**src/rtl/dm_access_pkg.sv**
```systemverilog
`timescale 1ns/1ps
`default_nettype none
// ============================================================================
// Module  : dm_access_pkg
// Purpose : Shared constants and types for the data-memory access unit.
//           AW/DW describe the 1024x8 data memory, state_t enumerates the
//           load/store sequencer states.
// Revision: 1.0 - initial release
// ============================================================================
package dm_access_pkg;

  localparam int AW = 10;   // DM address width (1024 bytes)
  localparam int DW = 8;    // DM data width

  typedef enum logic [1:0] {
    IDLE   = 2'd0,
    ACC_LO = 2'd1,
    ACC_HI = 2'd2,
    RESP   = 2'd3
  } state_t;

  typedef logic [AW-1:0] dm_addr_t;
  typedef logic [15:0]   half_t;

endpackage : dm_access_pkg
`default_nettype wire

```
**src/rtl/dm_access_unit.sv**
```systemverilog
`timescale 1ns/1ps
`default_nettype none
// ============================================================================
// Module  : dm_access_unit
// Purpose : Load/store sequencer in front of the 1024x8 data memory. Accepts
//           one 8/16-bit request, forms the effective address, drives the DM
//           port for one (narrow) or two (wide, little-endian) byte cycles and
//           returns the load result over a valid/ready handshake.
// Ports   :
//   i_clk, i_rst_n       clock / asynchronous active-low reset
//   i_req_*  / o_req_ready   request handshake and fields
//   o_rsp_valid / i_rsp_ready / o_rsp_rdata   response handshake and data
//   o_dm_en, o_dm_addr, o_dm_in, i_dm_out     data-memory port
// Revision: 1.0 - initial release
// ============================================================================
module dm_access_unit
  import dm_access_pkg::*;
#(
  parameter int AW = dm_access_pkg::AW,
  parameter int DW = dm_access_pkg::DW
) (
  input  logic          i_clk,
  input  logic          i_rst_n,
  // request channel
  input  logic          i_req_valid,
  output logic          o_req_ready,
  input  logic          i_req_we,
  input  logic          i_req_wide,
  input  logic          i_req_signed,
  input  logic [AW-1:0] i_req_base,
  input  logic [7:0]    i_req_offset,
  input  logic [15:0]   i_req_wdata,
  // response channel
  output logic          o_rsp_valid,
  input  logic          i_rsp_ready,
  output logic [15:0]   o_rsp_rdata,
  // data-memory port
  output logic          o_dm_en,
  output logic [AW-1:0] o_dm_addr,
  output logic [DW-1:0] o_dm_in,
  input  logic [DW-1:0] i_dm_out
);

  state_t        r_state;
  state_t        w_state_nxt;

  logic          r_we;
  logic          r_wide;
  logic          r_signed;
  logic [AW-1:0] r_ea;
  half_t         r_wdata;
  half_t         r_rdata;
  // Selects which byte lane the DM port presents; set on entering ACC_HI,
  // cleared on entering ACC_LO, so outside the access states the port keeps
  // showing whatever it drove last.
  logic          r_hi;

  logic [AW-1:0] w_ea;
  logic [AW-1:0] w_ea_p1;
  logic          w_accept;

  // Offset is sign-extended to the address width; the sum naturally wraps
  // modulo 2**AW.
  assign w_ea     = i_req_base + {{(AW-8){i_req_offset[7]}}, i_req_offset};
  assign w_ea_p1  = r_ea + {{(AW-1){1'b0}}, 1'b1};
  assign w_accept = (r_state == IDLE) && i_req_valid;

  // --------------------------------------------------------------------------
  // Next-state logic
  // --------------------------------------------------------------------------
  always_comb begin
    w_state_nxt = r_state;
    case (r_state)
      IDLE:    if (i_req_valid) w_state_nxt = ACC_LO;
      ACC_LO:  w_state_nxt = r_wide ? ACC_HI : RESP;
      ACC_HI:  w_state_nxt = RESP;
      RESP:    if (i_rsp_ready) w_state_nxt = IDLE;
      default: w_state_nxt = IDLE;
    endcase
  end

  // --------------------------------------------------------------------------
  // State and datapath registers
  // --------------------------------------------------------------------------
  always_ff @(posedge i_clk or negedge i_rst_n) begin
    if (!i_rst_n) begin
      r_state  <= IDLE;
      r_we     <= 1'b0;
      r_wide   <= 1'b0;
      r_signed <= 1'b0;
      r_ea     <= '0;
      r_wdata  <= '0;
      r_rdata  <= '0;
      r_hi     <= 1'b0;
    end else begin
      r_state <= w_state_nxt;

      if (w_accept) begin
        r_we     <= i_req_we;
        r_wide   <= i_req_wide;
        r_signed <= i_req_signed;
        r_ea     <= w_ea;
        r_wdata  <= i_req_wdata;
      end

      if (w_state_nxt == ACC_LO) begin
        r_hi <= 1'b0;
      end else if (w_state_nxt == ACC_HI) begin
        r_hi <= 1'b1;
      end

      // DM read data is combinational, so it is valid for the address
      // presented during the current access cycle.
      if (r_state == ACC_LO && !r_we) begin
        r_rdata[7:0] <= i_dm_out;
      end
      if (r_state == ACC_HI && !r_we) begin
        r_rdata[15:8] <= i_dm_out;
      end
    end
  end

  // --------------------------------------------------------------------------
  // Moore outputs
  // --------------------------------------------------------------------------
  always_comb begin
    o_req_ready = 1'b0;
    o_rsp_valid = 1'b0;
    o_dm_en     = 1'b0;
    case (r_state)
      IDLE:    o_req_ready = 1'b1;
      ACC_LO:  o_dm_en     = r_we;
      ACC_HI:  o_dm_en     = r_we;
      RESP:    o_rsp_valid = 1'b1;
      default: o_req_ready = 1'b0;
    endcase
  end

  assign o_dm_addr = r_hi ? w_ea_p1 : r_ea;
  assign o_dm_in   = r_hi ? r_wdata[15:8] : r_wdata[7:0];

  always_comb begin
    o_rsp_rdata = 16'h0000;
    if (!r_we) begin
      if (r_wide) begin
        o_rsp_rdata = r_rdata;
      end else if (r_signed) begin
        o_rsp_rdata = {{8{r_rdata[7]}}, r_rdata[7:0]};
      end else begin
        o_rsp_rdata = {8'h00, r_rdata[7:0]};
      end
    end
  end

endmodule : dm_access_unit
`default_nettype wire

```
**config.mk**
```make
export PLATFORM = ihp-sg13g2
export DESIGN_NAME = dm_access_unit
export DESIGN_NICKNAME = d
export VERILOG_FILES = /design/src/rtl/dm_access_pkg.sv /design/src/rtl/dm_access_unit.sv
export SDC_FILE = /design/constraint.sdc
export NUM_CORES = 1
export LEC_CHECK = 0
export ABC_AREA = 1
export ABC_CLOCK_PERIOD_IN_PS = 1000
export BUFFER_PORTS_ARGS = -buffer_cell sg13g2_buf_4
export CORE_MARGIN = 30
export CORE_UTILIZATION = 47
export CTS_CLUSTER_SIZE = 8
export DETAILED_ROUTE_END_ITERATION = 7
export GPL_TIMING_DRIVEN = 0
export PLACE_DENSITY = 0.78
export SYNTH_ARGS = -nofsm -noshare
export SYNTH_HDL_FRONTEND = slang
export SYNTH_SLANG_ARGS = --single-unit
```
**constraint.sdc**
```tcl
create_clock -name i_clk -period 1 [get_ports i_clk]
set_input_delay 0.05 -clock i_clk [delete_from_list [all_inputs] [get_ports i_clk]]
set_output_delay 0.05 -clock i_clk [all_outputs]
set_load 0.02 [all_outputs]
```
**ihp-sg13g2_excerpts/config.mk**
```make
# Excerpt of ihp-sg13g2/config.mk
# The design's config.mk overrides what is set with ?=.
export DONT_USE_CELLS += \
sg13g2_lgcp_1 \
sg13g2_sighold \
sg13g2_slgcp_1 \
sg13g2_dfrbp_2
export CORE_MARGIN ?= 17.5
export PLACE_DENSITY ?= 0.65
export MIN_ROUTING_LAYER    ?= Metal2
export MAX_ROUTING_LAYER    ?= Metal5
```
**ihp-sg13g2_excerpts/tech.lef**
```lef
# Excerpt of ihp-sg13g2/lef/sg13g2_tech.lef
LAYER Metal2
  TYPE ROUTING ;
  DIRECTION VERTICAL ;
  PITCH 0.48 ;
  WIDTH 0.20 ;
END Metal2
LAYER Metal3
  TYPE ROUTING ;
  DIRECTION HORIZONTAL ;
  PITCH 0.42 ;
  WIDTH 0.20 ;
END Metal3
LAYER Metal4
  TYPE ROUTING ;
  DIRECTION VERTICAL ;
  PITCH 0.48 ;
  WIDTH 0.20 ;
END Metal4
LAYER Metal5
  TYPE ROUTING ;
  DIRECTION HORIZONTAL ;
  PITCH 0.42 ;
  WIDTH 0.20 ;
END Metal5
# Excerpt of ihp-sg13g2/lef/sg13g2_stdcell.lef
SITE CoreSite
  CLASS CORE ;
  SIZE 0.48 BY 3.78 ;
END CoreSite
```
**ihp-sg13g2_excerpts/setRC.tcl**
```tcl
# Excerpt of ihp-sg13g2/setRC.tcl
# kohm/um and pF/um, for estimates until the routed wires are extracted.
set_layer_rc -layer Metal2 -resistance 2.53519E-03 -capacitance 1.69121E-04
set_layer_rc -layer Metal3 -resistance 1.54329E-03 -capacitance 1.82832E-04
set_layer_rc -layer Metal4 -resistance 6.31424E-04 -capacitance 1.66454E-04
set_layer_rc -layer Metal5 -resistance 6.84051E-04 -capacitance 8.57431E-05
set_wire_rc -signal -resistance 2.07259E-03 -capacitance 1.73072E-04
set_wire_rc -clock -resistance 2.48603E-03 -capacitance 1.44812E-04
```
**ihp-sg13g2_excerpts/cells.lib**
```liberty
/* An excerpt, not the whole library; the values are those that the flow read. Cells: for some kinds
   of gate, the type with the most instances after synthesis of run 1. Some cells of the worst setup
   path after synthesis of run 1 are included. Delay tables are given for some arcs of that path,
   cut to the rows and columns near its slews and loads. Where several tables fit an arc's edges,
   the slowest sets its delay; tables that set no delay on this path are left out. Further tables
   are examples, with their first few index points only. Everything else is left out. */
/* ihp-sg13g2/lib/sg13g2_stdcell_typ_1p20V_25C.lib */
library (sg13g2_stdcell_typ_1p20V_25C) {
  delay_model : table_lookup;
  capacitive_load_unit (1,pf);
  leakage_power_unit : "1pW";
  time_unit : "1ns";
  voltage_unit : "1V";
  input_threshold_pct_fall : 50;
  input_threshold_pct_rise : 50;
  nom_temperature : 25;
  nom_voltage : 1.2;
  output_threshold_pct_fall : 50;
  output_threshold_pct_rise : 50;
  slew_lower_threshold_pct_fall : 20;
  slew_lower_threshold_pct_rise : 20;
  slew_upper_threshold_pct_fall : 80;
  slew_upper_threshold_pct_rise : 80;
  operating_conditions (sg13g2_stdcell_typ_1p20V_25C) {
    process : 1;
    temperature : 25;
    voltage : 1.2;
  }
  lu_table_template (TIMING_DELAY_7x7ds1) {
    variable_1 : input_net_transition;
    variable_2 : total_output_net_capacitance;
  }
  power_lut_template (passive_POWER_7x1ds1) {
    variable_1 : input_transition_time;
  }
  cell (sg13g2_buf_1) {
    area : 7.2576;
    pin (X) {
      direction : "output";
      function : "A";
      timing () {
        related_pin : "A";
        timing_sense : positive_unate;
        timing_type : combinational;
        cell_fall (TIMING_DELAY_7x7ds1) {
          index_1 ("0.0186, 0.0966, 0.174");
          index_2 ("0.039, 0.0648");
          values ( \
            "0.142774, 0.200168", \
            "0.177085, 0.234525", \
            "0.198522, 0.256115" \
          );
        }
      }
    }
    pin (A) {
      direction : "input";
      capacitance : 0.00226339;
    }
  }
  cell (sg13g2_dfrbpq_1) {
    area : 48.9888;
    cell_leakage_power : 510.516;
    pin (Q) {
      direction : "output";
      function : "IQ";
      timing () {
        related_pin : "CLK";
        timing_sense : non_unate;
        timing_type : rising_edge;
        cell_fall (TIMING_DELAY_7x7ds1) {
          index_1 ("0.0186, 0.0966");
          index_2 ("0.001, 0.0234");
          values ( \
            "0.154285, 0.209118", \
            "0.191894, 0.246853" \
          );
        }
      }
    }
    pin (CLK) {
      direction : "input";
      capacitance : 0.00276968;
      internal_power () {
        rise_power (passive_POWER_7x1ds1) {
          index_1 ("0.0186, 0.0966");
          values ( \
            "0.0110468, 0.0106605" \
          );
        }
      }
    }
    pin (D) {
      direction : "input";
      capacitance : 0.00141962;
    }
    pin (RESET_B) {
      direction : "input";
      capacitance : 0.00508666;
    }
    ff (IQ,IQN) {
      clear : "RESET_B'";
      clocked_on : "CLK";
      next_state : "D";
    }
  }
  cell (sg13g2_mux2_1) {
    area : 18.144;
    cell_leakage_power : 246.339;
    pin (X) {
      direction : "output";
      function : "(!S*A0)+(S*A1)";
      timing () {
        related_pin : "S";
        timing_sense : negative_unate;
        timing_type : combinational;
        when : "(A0 * !A1)";
        cell_rise (TIMING_DELAY_7x7ds1) {
          index_1 ("0.0966, 0.174, 0.3294");
          index_2 ("0.001, 0.0234");
          values ( \
            "0.148863, 0.218209", \
            "0.169573, 0.238893", \
            "0.198968, 0.268352" \
          );
        }
      }
    }
    pin (A0) {
      direction : "input";
      capacitance : 0.00278055;
    }
    pin (A1) {
      direction : "input";
      capacitance : 0.00288461;
    }
    pin (S) {
      direction : "input";
      capacitance : 0.00505031;
    }
  }
  cell (sg13g2_nand2_1) {
    area : 7.2576;
    cell_leakage_power : 81.2456;
    pin (Y) {
      direction : "output";
      function : "!(A*B)";
      timing () {
        related_pin : "A";
        timing_sense : negative_unate;
        timing_type : combinational;
        cell_fall (TIMING_DELAY_7x7ds1) {
          index_1 ("0.174, 0.3294, 0.6408");
          index_2 ("0.001, 0.0234");
          values ( \
            "0.0657727, 0.201198", \
            "0.083334, 0.257155", \
            "0.108238, 0.339725" \
          );
        }
      }
    }
    pin (A) {
      direction : "input";
      capacitance : 0.00288593;
    }
    pin (B) {
      direction : "input";
      capacitance : 0.00297812;
    }
  }
  cell (sg13g2_nor2_1) {
    area : 7.2576;
    pin (Y) {
      direction : "output";
      function : "!(A+B)";
      timing () {
        related_pin : "B";
        timing_sense : negative_unate;
        timing_type : combinational;
        cell_rise (TIMING_DELAY_7x7ds1) {
          index_1 ("0.0186, 0.0966");
          index_2 ("0.001, 0.0234");
          values ( \
            "0.0354437, 0.167884", \
            "0.0583183, 0.203188" \
          );
        }
      }
    }
    pin (A) {
      direction : "input";
      capacitance : 0.00304068;
    }
    pin (B) {
      direction : "input";
      capacitance : 0.00291906;
    }
  }
}
```
# Word-level counts from Yosys, hierarchy flattened
# Cells that the tools add are included.
# word_totals
ff_bits,48
latchBits,0
ram_bits,0
rom_bits,0
output_inout_bits,37
wordCells,37
n_memories,0
# classes
add_sub_neg,2
multipliers,0
div_mod_pow,0
order_cmp,0
n_eq_ne,5
n_shift,0
n_mux,14
n_bitwise,0
reduce_logical,7
# op_table
op,count
$mux W16,3
$add A10 B1 Y10 const B,1
$add A10 B10 Y10,1
$mux W10,1
$mux W8,1
$pmux W2 S4,1
$eq A2 B2 Y1 const B,3
$mux W1,6
$eq A2 B1 Y1 const B,2
$mux W2,2
$logic_and A1 B1 Y1,3
$logic_not A2 Y1,1
$reduce_bool A2 Y1,1
$reduce_or A2 Y1,1
$logic_not A1 Y1,1

# Logic depth before layout (Yosys ltp)
# Gate-level depths: netlist of run 1.
# depth
word_depth,5
depth_mapped,14

# Worst setup path after synthesis of run 1
# OpenSTA, ideal clock, no wires.
# synth_timing
path_type,reg-to-reg
startpoint,register r_state[0]
endpoint,register r_wdata[10]
setup_ns,0.118
t_arrival_ns,1.030
required_time_ns,0.882
slack_ns,-0.148
path_stages_with_launch,6
path_cell_list,dfrbpq_1 -> nor2_1 -> nand2_1 -> buf_1 -> buf_1 -> mux2_1
# synth_via
elab_chain_cells,2
# synth_lines
item,line,text
start: declaration,dm_access_unit.sv:44,state_t r_state;
start signal: assignment,dm_access_unit.sv:96,r_state <= w_state_nxt;
$logic_not A2 Y1,dm_access_unit.sv:66,assign w_accept = (r_state == IDLE) && i_req_valid;
$logic_and A1 B1 Y1,dm_access_unit.sv:66,
end signal: assignment,dm_access_unit.sv:103,r_wdata <= i_req_wdata;
end: declaration,dm_access_unit.sv:51,half_t r_wdata;
# No other way between the ends.
# A chain may end at the register's enable or synchronous reset.

# Worst setup path in the final report of run 1
# layout_timing
startpoint,register r_ea[0]
endpoint,output port o_dm_addr[9]
# layout_via
elab_chain_cells,2
# layout_lines
item,line,text
start: declaration,dm_access_unit.sv:50,logic [AW-1:0] r_ea;
start signal: assignment,dm_access_unit.sv:102,r_ea <= w_ea;
$add A10 B1 Y10,dm_access_unit.sv:65,"assign w_ea_p1 = r_ea + {{(AW-1){1'b0}}, 1'b1};"
$mux W10,dm_access_unit.sv:139,assign o_dm_addr = r_hi ? w_ea_p1 : r_ea;
end: declaration,dm_access_unit.sv:39,"output logic [AW-1:0] o_dm_addr,"
# No other way between the ends.

# The excerpt's cells in the synthesized netlist of run 1
# synth_cells_by_type
cell_type,count,area_um2
nand2_1,59,428.2
dfrbpq_1,48,2351.5
mux2_1,25,453.6
nor2_1,14,101.6
buf_1,11,79.8
other types (14),117,1139.4
all cells,274,4554.1

# Worst setup path after synthesis of run 1, arc by arc
# OpenSTA, ideal clock, no wires.
# synth_path_start
path_type,reg-to-reg
launch_clock_arrival_ns,0.0000
# synth_arcs
cell_type,pins,edge_in_out,input_slew_ns,output_load_pF,cell_delay_ns
dfrbpq_1,CLK->Q,rise->fall,0.0000,0.0140,0.1772
nor2_1,B->Y,fall->rise,0.0519,0.0229,0.1801
nand2_1,A->Y,rise->fall,0.2044,0.0078,0.1126
buf_1,A->X,fall->fall,0.0869,0.0445,0.1850
buf_1,A->X,fall->fall,0.1431,0.0479,0.2098
mux2_1,S->X,fall->rise,0.1537,0.0014,0.1654
# synth_path_end
t_arrival_ns,1.0302
required_time_ns,0.8822
slack_ns,-0.1480

==> flow_summary.toml, run 1 <==
[placed_design]
port_buffers = 85
dp.cells = 376
place_congestion = 0.5438
preCtsSetupSlack_ps = -426.4
place_hpwl_um = 8639

[global_routing]
antenna_found_initial = 0
grt-ovfl-total = 0
grt_max_degree = 9
grt_pass1_wl_um = 16260
track_usage = 0.05834
grt_pass1_vias = 2306

[sta]
fin_crit_sh = 1.273
hold_violations = 0
period_needed_ps = 1273
setup_ws_ps = -272.5
fin_skew_ps = 8.697
relSlewSlack = 0.9054
timing.hold.ws_ps = 13.97
fmax_mhz = 785.8
slew_violations = 0
finalSetupViolations = 6
grt_setup_unrepaired = "yes"
fanout_violations = 0
tightest_slew_ps = 237.2

[routing]
ant_nets = 0
first_iter_violations = 124
post-route-drc-count = 0
via_per_inst = 5.476
drt_wl_total_um = 11770
drt_first_pass_iters = 4
route.vias.total = 2382
wl_per_cell_um = 27.06

[final_layout]
drive_gt1_frac = 0.3333
fin_cells = 435
antennaDiodeCount = 0
syn2layout_area_growth_pct = 51.79
fin_nets = 479
nFillCells = 404

[yosys]
synth_fp_nets = 323
postSynthAreaPerCell_um2 = 16.62
netlist_top_cells_count = "nand2_1, dfrbpq_1, mux2_1"
ys_seq_area_frac = 0.5163
synth_top_area_frac = 0.5163
yosys.area.top_type = "dfrbpq_1"
synth_flop_cell = "dfrbpq_1"
yosys.cell_count.top_type = "nand2_1"
yosys_warnings = 1
syn-cell-area_um2 = 4554
yosys-top-cells-area = "dfrbpq_1, mux2_1, nand2_1"
ys_seq_elements = 48
synthCells = 274
synth_cell_types = 19

[setup_path]
arrival_ps = 1220
path_class = "flip-flop to output port"
critPathMaxFanout = 3
worst_setup_path_start_kind = "flip-flop"
crit_path_end_kind = "output port"
required_ps = 950

[power]
powerDensity_nw_per_um2 = 1301
total_leakage_power_nw = 212.0
vdd_ir_drop_max_uv = 15500
switching_share = 0.2928
combPwrFrac = 0.434
seq_power_share = 0.472
p_switching_mw = 2.634
clkPwrFrac = 0.093
internal-power_mw = 6.361

[floorplan]
start_util = 0.4922
die_w_um = 158.4
io_pins = 86
tap_cells = 0
die_h_um = 158.4
core_area_um2 = 9253
die-area_um2 = 25100
rows = 25

[cts]
cts_tree = "built"
clk_pin_slew_worst_paths_ps = 50
cts.sinks = 48
cts_buffers = 9
cts_root_buf = "buf_4"
clock_latency_ps = 240
cts_buffer_depth = 2
cts_max_level = 3

[run_status]
status = "finished with violations"
violations = "setup timing"

[flow_run]
drv_cap = 0

[worst_hold_path]
min_path_type = "input port to flip-flop"
==> routing by layer <==
layer,wire (um),track usage,vias up
Metal4,256,0,0
Metal3,5085,0.09356,53
Metal1,-,-,1244
Metal2,6430,0.1455,1085
Metal5,0,0,-
==> through the flow <==
step / power [mW] / instance area, um^2 / utilization / TNS (ps)
2_1_floorplan: 6.049 / 4581 / - / 0
3_3_place_gp: 7.469 / 5815 / 0.6284 / -3072
3_5_place_dp: 7.603 / 5939 / 0.6418 / -8323
4_1_cts: 8.646 / 6367 / 0.6880 / -1505
5_1_grt: 9.436 / 6913 / 0.7471 / -2463
6_report: 8.995 / 6913 / 0.7471 / -1157
==> area by class of cell <==
type / instances / area, um^2 / share of cell area
inverter: 21 / 121.6 / 0.01759
multi-input combinational: 194 / 2097 / 0.3034
clock buffer: 16 / 181.4 / 0.02625
sequential: 48 / 2364 / 0.3420
buffer: 9 / 97.98 / 0.01417
timing repair buffer: 147 / 2050 / 0.2966
==> cells in the final DEF, fill, tap and decap left out, drive strengths merged <==
master / synthesis / layout
a21oi: 18 / 18
buf: 11 / 154
dfrbpq: 48 / 48
dlygate4sd3: 0 / 18
inv: 21 / 21
mux2: 25 / 25
nand2: 62 / 62
nand2b: 4 / 4
nand3: 7 / 7
nand4: 1 / 1
nor2: 14 / 14
nor2b: 12 / 12
nor3: 2 / 2
o21ai: 24 / 24
or2: 3 / 3
xnor2: 9 / 9
xor2: 13 / 13
==> cells by family (layout without fill, tap and decap cells) <==
logic type,count (synthesis),count (layout),synth area share
flip-flops,48,48,0.5163
multiplexers,25,25,0.09960
XOR/XNOR,22,22,0.07012
AND/OR/NAND/NOR,105,105,0.1873
AO/OA/AOI/OAI,42,42,0.08367
buffers and inverters,32,193,0.04303
==> worst max-delay path, cell delays in order (launching register included) <==
cell	delay, ps
dfrbpq_2	190
nand2_2	60
nor2b_2	80
nand2_2	70
nor3_2	100
nand2_2	80
nor3_2	120
nand2_1	80
xnor2_1	90
buf_4	120
==> registers in the layout, indices dropped and copies added, names as in the netlist <==
signal	count
r_rdata	16
r_wdata	16
r_hi	1
r_we	1
r_signed	1
r_ea	10
r_state	2
r_wide	1
==> final timing paths <==
path,slack [ps],startpoint,cells past startpoint,to
max,-270,r_ea[0]$_DFFE_PN0P_,9,o_dm_addr[9]
min,10,i_req_wdata[2],2,r_wdata[2]$_DFFE_PN0P_
max reg2reg,40,r_state[1]$_DFF_PN0_,7,r_wdata[6]$_DFFE_PN0P_
min reg2reg,290,r_rdata[2]$_DFFE_PN0P_,2,r_rdata[2]$_DFFE_PN0P_
max in group asynchronous,470,i_rst_n,3,r_state[0]$_DFF_PN0_
min in group asynchronous,260,i_rst_n,2,r_ea[1]$_DFFE_PN0P_
==> power by group through the flow <==
stage	Combinational [mW]	Sequential, mW	Clock [mW]
CTS	3.56	4.24	0.847
global route	4.21	4.30	0.924
detailed placement	3.37	4.23	0
floorplan	1.90	4.15	0
global placement	3.26	4.21	0
finish	3.91	4.25	0.840
==> timing repair <==
action / in CTS / in global routing
resized for setup: 32 / 32
endpoints found under the hold margin: 6 / 15
setup buffers: 9 / 21
pin swaps: 5 / 10
gates cloned: 0 / 0
hold buffers: 5 / 13
endpoints found under the setup margin: 68 / 60
Power figures use the tool's default switching activity.
==> run 2, diff against run 1 <==
--- a/config.mk
+++ b/config.mk
@@ -6,14 +6,14 @@
 export NUM_CORES = 1
 export LEC_CHECK = 0
 export ABC_AREA = 1
-export ABC_CLOCK_PERIOD_IN_PS = 1000
+export ABC_CLOCK_PERIOD_IN_PS = 1290
 export BUFFER_PORTS_ARGS = -buffer_cell sg13g2_buf_4
 export CORE_MARGIN = 30
-export CORE_UTILIZATION = 47
+export CORE_UTILIZATION = 52
 export CTS_CLUSTER_SIZE = 8
 export DETAILED_ROUTE_END_ITERATION = 7
 export GPL_TIMING_DRIVEN = 0
-export PLACE_DENSITY = 0.78
+export PLACE_DENSITY = 0.81
 export SYNTH_ARGS = -nofsm -noshare
 export SYNTH_HDL_FRONTEND = slang
 export SYNTH_SLANG_ARGS = --single-unit
==> constraint.sdc (replaced) <==
create_clock -name i_clk -period 1.29 [get_ports i_clk]
set_input_delay 0.0645 -clock i_clk [delete_from_list [all_inputs] [get_ports i_clk]]
set_output_delay 0.0645 -clock i_clk [all_outputs]
set_load 0.02 [all_outputs]
==> flow_summary.toml, run 2 (same netlist as run 1, synthesis figures left out) <==
[cts]
clk_pin_slew_worst_paths_ps = 50
cts.sinks = 48
cts_max_level = 3
cts_buffers = 9
cts_buffer_depth = 2
clock_latency_ps = 230
cts_root_buf = "buf_4"
cts_tree = "built"

[setup_path]
crit_path_frequent_cell = "nand2_2"
crit_path_start = "r_ea[0]$_DFFE_PN0P_"
required_ps = 1230
reg2reg_from = "r_state[0]$_DFF_PN0_"
critPathMaxFanout = 2
r2r_slack_ps = 90
crit_path_cell_trace = "nand2_2 > nor2b_2 > nand2_2 > nor3_2 > nand2_2 > buf_2 > o21ai_1 > nor2b_1 > buf_4"
critical_path.max_stage_delay_ps = 200
worst_setup_path_start_kind = "flip-flop"
rr_endpoint = "r_wdata[9]$_DFFE_PN0P_"
reg2reg_depth = 7
arrival_ps = 1190
endpoint = "o_dm_addr[7]"
path_class = "flip-flop to output port"
crit_path_end_kind = "output port"
slowest_stage = "dfrbpq_2"

[floorplan]
tap_cells = 0
rows = 24
start_util = 0.5391
core_area_um2 = 8448
io_pins = 86
die_h_um = 153.6
die-area_um2 = 23590
die_w_um = 153.6

[routing]
routed-wl-metal4_um = 226
first_iter_violations = 72
wl_per_cell_um = 26.72
route.vias.total = 2116
via_per_inst = 5.290
drt_wl_total_um = 10690
metal3WireLength_um = 4527
ant_nets = 0
drt-metal2-wl_um = 5933
post-route-drc-count = 0
drt_first_pass_iters = 4

[power]
total_leakage_power_nw = 190.1
seq_power_share = 0.503
clkPwrFrac = 0.086
internal-power_mw = 4.618
combPwrFrac = 0.411
p_switching_mw = 1.871
switching_share = 0.2883
powerDensity_nw_per_um2 = 1042
vdd_ir_drop_max_uv = 7761

[final_layout]
syn2layout_area_growth_pct = 36.69
drive_gt1_frac = 0.2925
antennaDiodeCount = 0
layout_commonest_cell = "buf_4"
mostFrequentLayoutCells = "buf_4, nand2_1, dfrbpq_1"
reg.largest.list = "r_rdata (16), r_wdata (16), r_ea (10)"
post-route-cell-area_um2 = 6225
fin_nets = 451

[sta]
fin_crit_sh = 0.9741
finalSetupViolations = 0
slew_violations = 0
tightest_slew_ps = 256.7
period_needed_ps = 1257
relSlewSlack = 0.8976
hold_violations = 0
setup_ws_ps = 33.39
fanout_violations = 0
fmax_mhz = 795.8
grt_setup_unrepaired = "yes"
fin_skew_ps = 4.444

[global_routing]
grt_max_degree = 9
track_usage = 0.06089
grt_pass1_wl_um = 15660
grt_pass1_vias = 2204
antenna_found_initial = 0
grt-ovfl-total = 0

[worst_hold_path]
min_path_type = "input port to flip-flop"
whs_path_depth = 3

[placed_design]
place_hpwl_um = 8754
place_congestion = 0.5397
port_buffers = 85
place_area_um2 = 5911
preCtsSetupSlack_ps = -155.9

[run_status]
status = "finished, final reports clean"

[flow_run]
drv_cap = 0
run 2: per-layer routing:
metal / vias up / GRT usage / part of all wire
Metal3: 27 / 0.09333 / 0.42
Metal4: 0 / 0.002669 / 0.021
Metal2: 913 / 0.1548 / 0.56
Metal5: - / 0 / 0
Metal1: 1176 / - / -
run 2: final cells by class:
type                            count  area (um^2)
Fill cell                         378         2223
Buffer                             11        81.65
Clock buffer                        9        130.6
Sequential cell                    48         2355
Timing Repair Buffer              117         1517
Multi-Input combinational cell    194         2025
Inverter                           21        116.1
run 2: metrics by stage:
stage                       util  std cells  TNS [ps]  hold WS (ps)  total power [mW]
after floorplan                -        274         0         138.3             4.661
after global placement    0.6851        359         0         219.1             5.750
after detailed placement  0.6997        376     -1348         219.1             5.878
after CTS                 0.7292        397    -57.85         1.380             6.505
after global routing      0.7369        400    -191.6         3.747             6.822
final                     0.7369        400         0         19.15             6.489
run 2: power groups by stage:
stage | Clock, mW | Combinational [mW] | Sequential [mW]
floorplan | 0 | 1.46 | 3.21
CTS | 0.569 | 2.67 | 3.26
global route | 0.616 | 2.90 | 3.31
detailed placement | 0 | 2.60 | 3.28
finish | 0.560 | 2.67 | 3.26
global placement | 0 | 2.50 | 3.25
run 2: worst min-delay path by stage:
| stage | from | end | slack [ps] |
|---|---|---|---|
| finish | i_dm_out[6] | r_rdata[14]$_DFFE_PN0P_ | 20 |
| global route | i_req_wdata[2] | r_wdata[2]$_DFFE_PN0P_ | 4 |
| CTS | i_rst_n | r_wdata[9]$_DFFE_PN0P_ | 1 |
| detailed placement | i_rsp_ready | r_state[1]$_DFF_PN0_ | 220 |
| global placement | i_rsp_ready | r_state[1]$_DFF_PN0_ | 220 |
| floorplan | i_rsp_ready | r_state[1]$_DFF_PN0_ | 140 |
run 2: what timing repair did:
item / 4_1_cts / 5_1_grt
hold buffers: 1 / 2
hold endpoints to repair: 1 / 2
setup buffers: 11 / 3
cloned: 0 / 0
gates resized for setup: 8 / 9
pin swaps: 5 / 7
setup endpoints to repair: 17 / 34
run 2: worst max-delay path: cells and delay by family (launching register included):
family                 cells  cell delay, ps
buffers and inverters      2             200
AOI/OAI and AO/OA          1              90
DFF                        1             200
and+or+nand+nor            6             480
==> run 3, diff against run 2 <==
--- a/config.mk
+++ b/config.mk
@@ -13,6 +13,7 @@
 export CTS_CLUSTER_SIZE = 8
 export DETAILED_ROUTE_END_ITERATION = 7
 export GPL_TIMING_DRIVEN = 0
+export HOLD_SLACK_MARGIN = 0.02
 export PLACE_DENSITY = 0.81
 export SYNTH_ARGS = -nofsm -noshare
 export SYNTH_HDL_FRONTEND = slang
==> flow_summary.toml, run 3 (same netlist as run 1, synthesis figures left out) <==
[worst_hold_path]
min_path_type = "input port to flip-flop"

[final_layout]
fin_nets = 467
mostFrequentLayoutCells = "buf_4, nand2_1, dfrbpq_1"
antennaDiodeCount = 0
reg.largest.list = "r_rdata (16), r_wdata (16), r_ea (10)"
layout_commonest_cell = "buf_4"
nFillCells = 347
drive_gt1_frac = 0.2813
syn2layout_area_growth_pct = 42.43

[cts]
cts_root_buf = "buf_4"
cts_tree = "built"
clk_pin_slew_worst_paths_ps = 50
cts.sinks = 48
cts_buffer_depth = 2
clock_latency_ps = 220
cts_buffers = 9
cts_max_level = 3

[routing]
via_per_inst = 5.272
post-route-drc-count = 0
drt_wl_total_um = 11020
first_iter_violations = 71
drt_first_pass_iters = 4
ant_nets = 0
wl_per_cell_um = 26.48
route.vias.total = 2193

[sta]
grt_setup_unrepaired = "yes"
fanout_violations = 0
hold_violations = 0
period_needed_ps = 1251
setup_ws_ps = 38.83
fin_skew_ps = 2.961
finalSetupViolations = 0
fmax_mhz = 799.2
fin_crit_sh = 0.9699
final.setup.tns_ps = 0
slew_violations = 0
tightest_slew_ps = 251.0
relSlewSlack = 0.8999

[global_routing]
grt_max_degree = 9
grt_busiest_layer = "Metal2"
grt_pass1_vias = 2266
track_usage = 0.06190
antenna_found_initial = 0
grt-ovfl-total = 0
grt_pass1_wl_um = 15980
gr-usage-metal3 = 0.09406
use_metal2 = 0.1584
metal4_usage = 0.002669

[floorplan]
core_area_um2 = 8448
die_h_um = 153.6
start_util = 0.5391
rows = 24
io_pins = 86
tap_cells = 0
die-area_um2 = 23590
die_w_um = 153.6

[setup_path]
critPathMaxFanout = 2
path_class = "flip-flop to output port"
arrival_ps = 1190
r2r_slack_ps = 70
crit_path_end_kind = "output port"
required_ps = 1230
worst_setup_path_start_kind = "flip-flop"

[power]
total_leakage_power_nw = 181.5
powerDensity_nw_per_um2 = 1006
vdd_ir_drop_max_uv = 7728

[placed_design]
place_congestion = 0.5397
port_buffers = 85
preCtsSetupSlack_ps = -155.9
place_hpwl_um = 8754

[run_status]
status = "finished, final reports clean"

[flow_run]
drv_cap = 0
run 3: cell types whose count changed in the layout (fill, tap and decap cells not counted), sizes merged:
cell and change:
dlygate4sd3 +16
run 3: power breakdown:
part | switching (mW) | internal, mW
combinational | 1.33 | 1.38
clock | 0.295 | 0.256
sequential | 0.259 | 3.01
total | 1.88 | 4.64
run 3: critical path: stages, from the launching register on:
cell and delay (ps):
dfrbpq_2 200, nand2_2 60, nor2b_2 70, nand2_2 60
nor3_2 90, nand2_2 80, buf_2 90, o21ai_1 90
nor2b_1 120, buf_4 110
run 3: metal layers:
| metal | routed length [um] | share of wire | vias to the layer above |
|---|---|---|---|
| Metal1 | - | - | 1209 |
| Metal2 | 6003 | 0.54 | 948 |
| Metal3 | 4605 | 0.42 | 36 |
| Metal4 | 407 | 0.037 | 0 |
| Metal5 | 0 | 0 | - |
run 3: worst paths after layout:
check	start	end	depth (start not counted)
min	i_req_wdata[4]	r_wdata[4]$_DFFE_PN0P_	2
max reg2reg	r_state[0]$_DFF_PN0_	r_wdata[9]$_DFFE_PN0P_	7
max in group asynchronous	i_rst_n	r_state[1]$_DFF_PN0_	5
min in group asynchronous	i_rst_n	r_wdata[9]$_DFFE_PN0P_	2
min reg2reg	r_rdata[1]$_DFFE_PN0P_	r_rdata[1]$_DFFE_PN0P_	2
max	r_ea[0]$_DFFE_PN0P_	o_dm_addr[7]	9
run 3: what timing repair did:
action	CTS	global route
resized for setup	8	9
hold buffers	11	8
setup endpoints to repair	17	34
setup buffers	11	3
hold endpoints to repair	11	8
pin swaps	5	7
run 3: final cells by class:
| class | count | area (um^2) | share of cell area |
|---|---|---|---|
| plain buffers | 11 | 81.65 | 0.01259 |
| clock buffers | 9 | 130.6 | 0.02014 |
| inverters | 21 | 116.1 | 0.01790 |
| multi-input cells | 194 | 2025 | 0.3122 |
| flip-flops and latches | 48 | 2355 | 0.3631 |
| repair buffers | 133 | 1778 | 0.2741 |
run 3: stage by stage:
stage	util	cells	hold WS [ps]	cell area, um^2	power (mW)
after floorplan	-	274	138.3	4554	4.661
after global placement	0.6851	359	219.1	5788	5.750
after detailed placement	0.6997	376	219.1	5911	5.878
after CTS	0.7485	407	23.66	6323	6.525
after global routing	0.7678	416	23.01	6486	6.864
final	0.7678	416	41.41	6486	6.528
